--- config.mk ---
export PLATFORM = ihp-sg13g2
export DESIGN_NAME = mem_access_ctrl
export DESIGN_NICKNAME = d
export VERILOG_FILES = /design/src/rtl/mem_access_ctrl.sv
export SDC_FILE = /design/constraint.sdc
export NUM_CORES = 1
export LEC_CHECK = 0
export BUFFER_PORTS_ARGS = -buffer_cell sg13g2_buf_4
export CAP_MARGIN = 20
export CELL_PAD_IN_SITES_DETAIL_PLACEMENT = 0
export CELL_PAD_IN_SITES_GLOBAL_PLACEMENT = 1
export CORE_MARGIN = 22
export CORE_UTILIZATION = 35
export DETAILED_ROUTE_END_ITERATION = 8
export PLACE_DENSITY_LB_ADDON = 0.1
export RECOVER_POWER = 50
export SYNTH_ARGS = -nofsm -noshare
export SYNTH_HDL_FRONTEND = slang
export SYNTH_SLANG_ARGS = --single-unit
--- constraint.sdc ---
create_clock -name clk -period 1.35 [get_ports clk]
set_clock_uncertainty 0.05 [all_clocks]
set_input_delay 0.2025 -clock clk [delete_from_list [all_inputs] [get_ports clk]]
set_output_delay 0.2025 -clock clk [all_outputs]
set_load 0.05 [all_outputs]
--- src/rtl/mem_access_ctrl.sv ---
// mem_access_ctrl: one load/store per start over a req/ack bus, with lane steering and load extension.
// Optional MEM_ACCESS_MISALIGN_CHECK_EN rejects misaligned half/word accesses without a bus cycle.
module mem_access_ctrl #(
    parameter int TIMEOUT_CYCLES = 16,
    parameter int CNT_W          = 5
) (
    input  logic        clk,
    input  logic        reset,
    input  logic        start,
    input  logic        mem_read,
    input  logic        mem_write,
    input  logic [1:0]  size,
    input  logic        ld_unsigned,
    input  logic [31:0] addr,
    input  logic [31:0] wdata,
    output logic [31:0] mem_rdata,
    output logic        done,
    output logic        busy,
    output logic        err,
    output logic        bus_req,
    output logic        bus_we,
    output logic [31:0] bus_addr,
    output logic [3:0]  bus_be,
    output logic [31:0] bus_wdata,
    input  logic [31:0] bus_rdata,
    input  logic        bus_ack
);
    // state  | meaning
    // IDLE   | waiting for a qualified start
    // ACCESS | bus_req held, waiting for ack or timeout
    // DONE   | one-cycle completion pulse, busy still high
    typedef enum logic [1:0] {IDLE, ACCESS, DONE} state_t;

    state_t           state;
    logic [CNT_W-1:0] cnt;
    logic [1:0]       size_q;
    logic [1:0]       lane_q;
    logic             uns_q;
    logic             misaligned;

    function automatic logic [3:0] lane_be(input logic [1:0] sz, input logic [1:0] a);
        case (sz)
            2'b00:   lane_be = 4'b0001 << a;
            2'b01:   lane_be = a[1] ? 4'b1100 : 4'b0011;
            default: lane_be = 4'b1111;
        endcase
    endfunction

    function automatic logic [31:0] lane_wdata(input logic [1:0] sz, input logic [31:0] d);
        case (sz)
            2'b00:   lane_wdata = {4{d[7:0]}};
            2'b01:   lane_wdata = {2{d[15:0]}};
            default: lane_wdata = d;
        endcase
    endfunction

    function automatic logic [31:0] extract(input logic [31:0] raw, input logic [1:0] sz,
                                            input logic [1:0] a, input logic uns);
        logic [7:0]  b;
        logic [15:0] h;
        b = raw[{a, 3'b000} +: 8];
        h = a[1] ? raw[31:16] : raw[15:0];
        case (sz)
            2'b00:   extract = {{24{b[7] & ~uns}}, b};
            2'b01:   extract = {{16{h[15] & ~uns}}, h};
            default: extract = raw;
        endcase
    endfunction

    always_comb begin
        misaligned = 1'b0;
`ifdef MEM_ACCESS_MISALIGN_CHECK_EN
        case (size)
            2'b00:   misaligned = 1'b0;
            2'b01:   misaligned = addr[0];
            default: misaligned = |addr[1:0];
        endcase
`endif
    end

    always_ff @(posedge clk or negedge reset) begin
        if (!reset) begin
            state     <= IDLE;
            cnt       <= '0;
            size_q    <= 2'b00;
            lane_q    <= 2'b00;
            uns_q     <= 1'b0;
            mem_rdata <= '0;
            done      <= 1'b0;
            busy      <= 1'b0;
            err       <= 1'b0;
            bus_req   <= 1'b0;
            bus_we    <= 1'b0;
            bus_addr  <= '0;
            bus_be    <= 4'b0000;
            bus_wdata <= '0;
        end else begin
            done <= 1'b0;
            case (state)
                IDLE: begin
                    if (start && (mem_read || mem_write)) begin
                        size_q <= size;
                        lane_q <= addr[1:0];
                        uns_q  <= ld_unsigned;
                        cnt    <= '0;
                        err    <= misaligned;
                        busy   <= 1'b1;
                        if (misaligned) begin
                            state <= DONE;
                            done  <= 1'b1;
                        end else begin
                            state     <= ACCESS;
                            bus_req   <= 1'b1;
                            bus_we    <= mem_write;
                            bus_addr  <= {addr[31:2], 2'b00};
                            bus_be    <= lane_be(size, addr[1:0]);
                            bus_wdata <= lane_wdata(size, wdata);
                        end
                    end
                end
                ACCESS: begin
                    // ack in the final timeout cycle still completes normally
                    if (bus_ack) begin
                        bus_req <= 1'b0;
                        state   <= DONE;
                        done    <= 1'b1;
                        if (!bus_we)
                            mem_rdata <= extract(bus_rdata, size_q, lane_q, uns_q);
                    end else if (cnt == CNT_W'(TIMEOUT_CYCLES - 1)) begin
                        bus_req   <= 1'b0;
                        state     <= DONE;
                        done      <= 1'b1;
                        err       <= 1'b1;
                        mem_rdata <= '0;
                    end else begin
                        cnt <= cnt + 1'b1;
                    end
                end
                DONE: begin
                    state <= IDLE;
                    busy  <= 1'b0;
                end
                default: state <= IDLE;
            endcase
        end
    end
endmodule
# Yosys cells after proc, flatten, opt, wreduce, memory -nomap -nowiden
# Cells that the tools add are included.
# classes
add_sub_neg,1
n_eq_ne,11
n_shift,2
n_mux,28
bitwise,3
n_reduce_logical,15
# op_table
cell,n
32-bit case mux with 2 select lines,2
32-bit two-way mux,3
32-bit by 6-bit variable part select with 8-bit output,1
16-bit two-way mux,1
5-bit two-way mux,3
2-bit inequality test (second input constant),5
5-bit case mux with 2 select lines,1
1-bit two-way mux,9
4-bit case mux with 2 select lines,1
4-bit AND reduction,2
2-bit by 1-bit == test with 1-bit output (second input constant),3
2-bit zero test,3
2-bit two-way mux,3
1-bit case mux with 2 select lines,3
2-bit AND reduction,3
3-bit AND reduction,2
2-bit nonzero test,3
5-bit by 1-bit adder with 5-bit output (second input constant),1
5-bit by 4-bit == test with 1-bit output (second input constant),1
4-bit two-way mux,1
2-bit case mux with 2 select lines,1
1-bit by 2-bit << shifter with 4-bit output (first input constant),1
3-bit inequality test (second input constant),1
1-bit bitwise AND,2
4 further kinds,4
# word_totals
register_bits,115
in_bits,105
output_inout_bits,105
wordCells,74

# Logic depth before layout (Yosys ltp)
# Gate-level depths: netlist of the first run.
# logic_depth
word_depth,5
mapped_depth,7
ltp_nobuf,5

# Worst setup path before layout of the first run
# Ideal clock, no wire load.
# synth_path
path_type,flip-flop to flip-flop
from,register bus_we
to,register mem_rdata[0]
setup_ps,122
t_arrival_ps,877
t_required_ps,1178
path_slack_ps,301
stages_incl_launch_ff,8
n_path_buf,3
period_less_slack_ps,1049
cell_sequence,dfrbpq_1 > nor2b_1 > buf_2 > nand2_2 > buf_4 > buf_4 > nand3_1 > nand3_1
# synth_via
elab_chain_cells,2
# synth_rtl
element,line_no,text
"start, declared",21,"output logic bus_we,"
"start signal, assigned",114,bus_we <= mem_write;
2-bit inequality test (no line),n/a,
3-bit AND reduction (no line),n/a,
"end signal, assigned",128,"mem_rdata <= extract(bus_rdata, size_q, lane_q, uns_q);"
"end, declared",16,"output logic [31:0] mem_rdata,"
# No other way between the ends.
# A chain may end at the register's enable or synchronous reset.

# Final worst setup path of the first run
# layout_path
from,register lane_q[1]
to,register mem_rdata[22]
# layout_via
elab_chain_cells,5
elab_cells_between_ends,7
classes_between,shift: 1; mux: 4; bitwise: 2
# layout_rtl
element,line_no,text
"start, declared",37,logic [1:0] lane_q;
"start signal, assigned",103,lane_q <= addr[1:0];
32-bit by 6-bit variable part select with 8-bit output / 16-bit two-way mux (equally long branches),"61, 62",
"1-bit bitwise AND, on equally long branches","64, 65",
32-bit case mux with 2 select lines (*),63,case (sz)
32-bit two-way mux (*),127,if (!bus_we)
32-bit two-way mux (*),123,if (bus_ack) begin
# Mark *: on every way between the ends. The rest lies on a longest branch, timed or not. The select of a mux whose other input is x is not followed.

==> results of run 1 <==
## report_power, final
group          switching, mW  total [mW]  internal, mW
Combinational           3.13        4.99          1.86
Sequential             0.518        6.81          6.29
Clock                   1.35        4.89          3.53
Total                   5.00        16.7          11.7
## logic make-up (layout without fill, tap and decap cells)
family / Yosys count / after routing / share of synthesized area
flip-flops: 115 / 115 / 0.546
buffers and inverters: 62 / 437 / 0.0749
multiplexers: 60 / 60 / 0.106
AND/OR/NAND/NOR: 207 / 207 / 0.181
other: 1 / 2 / 0.000703
AO/OA/AOI/OAI: 94 / 94 / 0.0923
## flip-flops by register name, indices dropped and copies added, names as in the netlist
name / cells
bus_be: 4
busy: 1
bus_addr: 30
uns_q: 1
mem_rdata: 32
state: 2
bus_wdata: 32
size_q: 2
done: 1
bus_req: 1
lane_q: 2
bus_we: 1
err: 1
cnt: 5
## per-layer routing
layer   share of wire  vias to the layer above  GRT usage
Metal5              0                        -          0
Metal4         0.0077                        0   0.000194
Metal3           0.46                       38      0.135
Metal2           0.53                     2311      0.197
Metal1              -                     2737          -
## repair_timing
action                                  in CTS  in global routing
endpoints found under the hold margin       67                  0
endpoints found under the setup margin       0                  3
hold buffers                                67                  0
resized for setup                            0                  2
## metrics by stage
step           instances  hold slack [ns]
6_report             915           0.0204
5_1_grt              915           0.0122
4_1_cts              915          0.00310
3_5_place_dp         786            0.236
3_3_place_gp         786            0.229
2_1_floorplan        540            0.210
## worst max-delay path, cell delays in order (launching register included)
cell and delay [ns]:
dfrbpq_1 0.24, mux2_1 0.19, and2_2 0.10, o21ai_1 0.25, buf_1 0.21, nand3_1 0.09
## final cells by class
type,instances,area [um^2]
Clock buffer,49,1500
Sequential cell,115,5630
Multi-Input combinational cell,361,3910
Fill cell,1621,13500
Timing Repair Buffer,360,4480
Tie cell,2,14.5
Inverter,15,81.6
Clock inverter,13,70.8
## cell usage in the layout, fill, tap and decap left out, drive strengths merged, types with 19 or more instances in the layout
cell and n:
a21oi 52, buf 342, dfrbpq 115, dlygate4sd3 67, inv 28, mux2 60
nand2 29, nand3 74, nor2 32, nor2b 32, o21ai 19
## path summary, 6_finish.rpt
kind	start	end	slack, ns
worst max-delay path	lane_q[1]$_DFFE_PN0P_	mem_rdata[22]$_DFFE_PN0P_	0.09
worst min-delay path	wdata[23]	bus_wdata[23]$_DFFE_PN0P_	0.02
worst max register to register	lane_q[1]$_DFFE_PN0P_	mem_rdata[22]$_DFFE_PN0P_	0.09
worst min register to register	cnt[4]$_DFFE_PN0P_	cnt[4]$_DFFE_PN0P_	0.24
max in group asynchronous	reset	mem_rdata[5]$_DFFE_PN0P_	0.56
min in group asynchronous	reset	state[1]$_DFFE_PN0P_	0.11
==> impl_metrics.json, run 1 <==
{
  "status": "complete, but fails checks",
  "violations": "max-fanout violations",
  "grt_pass1_vias": 5693,
  "holdPathStages": 3,
  "syn_to_final_growth_pct": 52.1,
  "reg2reg_depth": 5,
  "design.core.area_um2": 29100,
  "leakage_nw": 982,
  "drc_errors": 0,
  "placed_area_um2": 13400,
  "ys_warn_count": 1,
  "ios": 210,
  "finish.utilization": 0.538,
  "grtUsageTotal": 0.0814,
  "path_max_fanout": 7,
  "rsz0062_at_grt": "false",
  "vdd_drop_max_mv": 18.7,
  "slew_headroom": 0.888,
  "finalWorstSetupSlack_ns": 0.0931,
  "totalWireLength_um": 27900,
  "finalHoldViolCount": 0,
  "grt_max_degree": 17,
  "start_util": 0.354,
  "clockBufferDepth": 3,
  "synthFlopType": "dfrbpq_1",
  "slew_viol_final": 0,
  "crit_arrival_ns": 1.44,
  "dr_wl_metal4_um": 216,
  "fin_area_um2": 15700,
  "overflow": 0,
  "synth_top_area_share": 0.546,
  "ys_seq_area_frac": 0.546,
  "cts_num_sinks": 115,
  "gp_congestion": 0.575,
  "wl_metal3_um": 13000,
  "root_buffer": "buf_8",
  "wl_per_cell_um": 30.5,
  "antenna_found_initial": 0,
  "synth_common_cells": "dfrbpq_1, nand3_1, mux2_1",
  "cap_violations": 0,
  "synth_area_leaders": "dfrbpq_1, mux2_1, nand3_1",
  "worst_slew_pin_slew_ns": 0.280,
  "die_area_um2": 46500,
  "cp.required_ns": 1.54,
  "hp-class": "primary input to register",
  "wl_metal2_um": 14700,
  "cts_setup_buffers": 0,
  "yosysTopAreaCell": "dfrbpq_1",
  "numPortBuffers": 207,
  "std_cell_rows": 45,
  "path_clk_slew_ns": 0.02,
  "drive_gt1_frac": 0.254,
  "min_period_ns": 1.26,
  "dpl.hpwl_um": 22300,
  "first_iter_violations": 196,
  "synth_seq_cells": 115,
  "tap_cells": 0,
  "drv_fanout": 1,
  "power_density_nw_per_um2": 1060,
  "viasPerCell": 5.56,
  "synthMostInstantiatedCell": "dfrbpq_1",
  "fin_crit_sh": 0.931,
  "finalSetupViolCount": 0,
  "endpoint_kind": "register",
  "postSynthAreaPerCell_um2": 19.1,
  "total_power_mw": 16.7,
  "synthDistinctLibCells": 34,
  "insertion_delay_ns": 0.36,
  "h-tree-depth": 5,
  "dp_worst_setup_slack_ns": 0.0603,
  "cp-start-kind": "register",
  "via_count": 5086,
  "die_w_um": 216,
  "dieHeight_um": 216,
  "ant_nets": 0,
  "synth.cell_area_um2": 10300,
  "timing.setup.tns_ns": 0,
  "firstDrtPassIters": 4,
  "path_class": "register to register",
  "syn_inst": 539,
  "numCtsBuffers": 49,
  "nets": 1009,
  "cts_tree": "done",
  "fmax_ghz": 0.796,
  "grt_first_pass_wirelength_um": 41600,
  "antenna_cells": 0
}
Power figures use the tool's default switching activity.
==> inputs of run 2 (changes only) <==
--- a/config.mk
+++ b/config.mk
@@ -12,6 +12,7 @@
 export CORE_MARGIN = 22
 export CORE_UTILIZATION = 35
 export DETAILED_ROUTE_END_ITERATION = 8
+export HOLD_SLACK_MARGIN = 0.06
 export PLACE_DENSITY_LB_ADDON = 0.1
 export RECOVER_POWER = 50
 export SYNTH_ARGS = -nofsm -noshare
==> run 2 against run 1 <==
Net effect:
- the run still ends with max-fanout violations unresolved
- routed wire length up 1.0%
- highest routed layer unchanged
- sequential power barely moved
- maximum frequency is essentially flat
- global-route usage up 0.091 points
- largest cell class unchanged
- hold slack better by 0.056 ns
==> impl_metrics.json, run 2 (synthesis results as in run 1) <==
{
  "design.core.area_um2": 29100,
  "nets": 1029,
  "die_w_um": 216,
  "cp-start-kind": "register",
  "tap_cells": 0,
  "antenna_cells": 0,
  "r2r_setup_slack_ns": 0.09,
  "vdd_drop_max_mv": 18.7,
  "dpl.hpwl_um": 22300,
  "min_period_ns": 1.26,
  "endpoint_kind": "register",
  "path_max_fanout": 7,
  "overflow": 0,
  "p_sw_mw": 5.01,
  "fillers": 1586,
  "std_cell_rows": 45,
  "worst_slew_pin_slew_ns": 0.280,
  "via_count": 5168,
  "status": "complete, but fails checks",
  "antenna_found_initial": 0,
  "slew_headroom": 0.888,
  "dieHeight_um": 216,
  "viasPerCell": 5.53,
  "slew_viol_final": 0,
  "violations": "max-fanout violations",
  "ios": 210,
  "endpoint": "mem_rdata[22]$_DFFE_PN0P_",
  "ant_nets": 0,
  "placed_area_um2": 13400,
  "r2r-start": "lane_q[1]$_DFFE_PN0P_",
  "clockBufferDepth": 3,
  "drive_gt1_frac": 0.248,
  "numCtsBuffers": 49,
  "pwr-share-seq": 0.407,
  "leakage_nw": 971,
  "die_area_um2": 46500,
  "first_iter_violations": 192,
  "root_buffer": "buf_8",
  "start_util": 0.354,
  "critPathLaunch": "lane_q[1]$_DFFE_PN0P_",
  "grt_pass1_vias": 5777,
  "cts_num_sinks": 115,
  "grt_first_pass_wirelength_um": 42100,
  "path_class": "register to register",
  "firstDrtPassIters": 4,
  "finish.utilization": 0.550,
  "mostFrequentLayoutCells": "buf_4, buf_1, dfrbpq_1",
  "reg2reg_depth": 5,
  "layout_commonest_cell": "buf_4",
  "cp.required_ns": 1.54,
  "power_density_nw_per_um2": 1040,
  "switching_share": 0.300,
  "cts_tree": "done",
  "finalWorstSetupSlack_ns": 0.0933,
  "syn_to_final_growth_pct": 55.2,
  "gp_congestion": 0.575,
  "wl_per_cell_um": 30.2,
  "timing.setup.tns_ns": 0,
  "insertion_delay_ns": 0.36,
  "wl_metal3_um": 13000,
  "h-tree-depth": 5,
  "grtUsageTotal": 0.0823,
  "dr_wl_metal4_um": 211,
  "rsz0062_at_grt": "false",
  "path_clk_slew_ns": 0.02,
  "crit_arrival_ns": 1.44,
  "finalSetupViolCount": 0,
  "r2r-end": "mem_rdata[22]$_DFFE_PN0P_",
  "dp_worst_setup_slack_ns": 0.0603,
  "internal_power_mw": 11.7,
  "hp-class": "primary input to register",
  "fin_area_um2": 16000,
  "pwr-share-clk": 0.292,
  "drc_errors": 0,
  "finalHoldViolCount": 0,
  "fin_crit_sh": 0.931,
  "wl_metal2_um": 15000,
  "numPortBuffers": 207,
  "largestRegisters": "bus_wdata (32), mem_rdata (32), bus_addr (30)",
  "totalWireLength_um": 28200,
  "cap_violations": 0,
  "p_comb_frac": 0.301,
  "grt_max_degree": 17,
  "fmax_ghz": 0.796,
  "drv_fanout": 1
}
[run 2: cell types whose count changed in the layout (fill, tap and decap cells not counted)]
cell | before | now
dlygate4sd3_1 | 67 | 87
[run 2: routing by layer]
layer   vias up  GRT usage  share of wire
Metal4        0   0.000194         0.0075
Metal1     2777          -              -
Metal3       37      0.135           0.46
Metal2     2354      0.201           0.53
Metal5        -          0              0
[run 2: critical path, stage by stage, from the launching register on]
cell	delay, ns
dfrbpq_1	0.24
mux2_1	0.19
and2_2	0.10
o21ai_1	0.25
buf_1	0.21
nand3_1	0.09
[run 2: power by group through the flow]
stage	Sequential, mW	Clock [mW]	Combinational (mW)
4_1_cts	6.86	4.94	5.44
3_5_place_dp	6.87	0	5.28
6_report	6.81	4.89	5.03
3_3_place_gp	6.87	0	5.25
2_1_floorplan	8.57	0	1.40
5_1_grt	6.94	5.16	5.36
[run 2: worst min-delay path by stage]
stage,startpoint,end,cells past startpoint
after global routing,wdata[24],bus_wdata[24]$_DFFE_PN0P_,4
after global placement,cnt[4]$_DFFE_PN0P_,cnt[4]$_DFFE_PN0P_,1
after CTS,wdata[24],bus_wdata[24]$_DFFE_PN0P_,4
final,wdata[24],bus_wdata[24]$_DFFE_PN0P_,4
after floorplan,cnt[4]$_DFFE_PN0P_,cnt[4]$_DFFE_PN0P_,1
after detailed placement,cnt[4]$_DFFE_PN0P_,cnt[4]$_DFFE_PN0P_,1
[run 2: stage by stage]
step | hold WS (ns) | instances | total power [mW]
global route | 0.0611 | 935 | 17.5
CTS | 0.0612 | 935 | 17.2
global placement | 0.229 | 786 | 12.1
finish | 0.0766 | 935 | 16.7
detailed placement | 0.236 | 786 | 12.1
floorplan | 0.210 | 540 | 9.96
[run 2: cell type report]
cell class / count / area [um^2] / share of cell area
multi-input combinational: 361 / 3910 / 0.244
clock inverter: 13 / 70.8 / 0.00442
timing repair buffer: 380 / 4810 / 0.300
sequential: 115 / 5630 / 0.352
clock buffer: 49 / 1500 / 0.0939
inverter: 15 / 81.6 / 0.00510
tie: 2 / 14.5 / 0.000906
[run 2: timing repair]
item	4_1_cts	5_1_grt
endpoints found under the setup margin	0	3
setup buffers	0	0
resized for setup	0	2
endpoints found under the hold margin	90	0
hold buffers	87	0
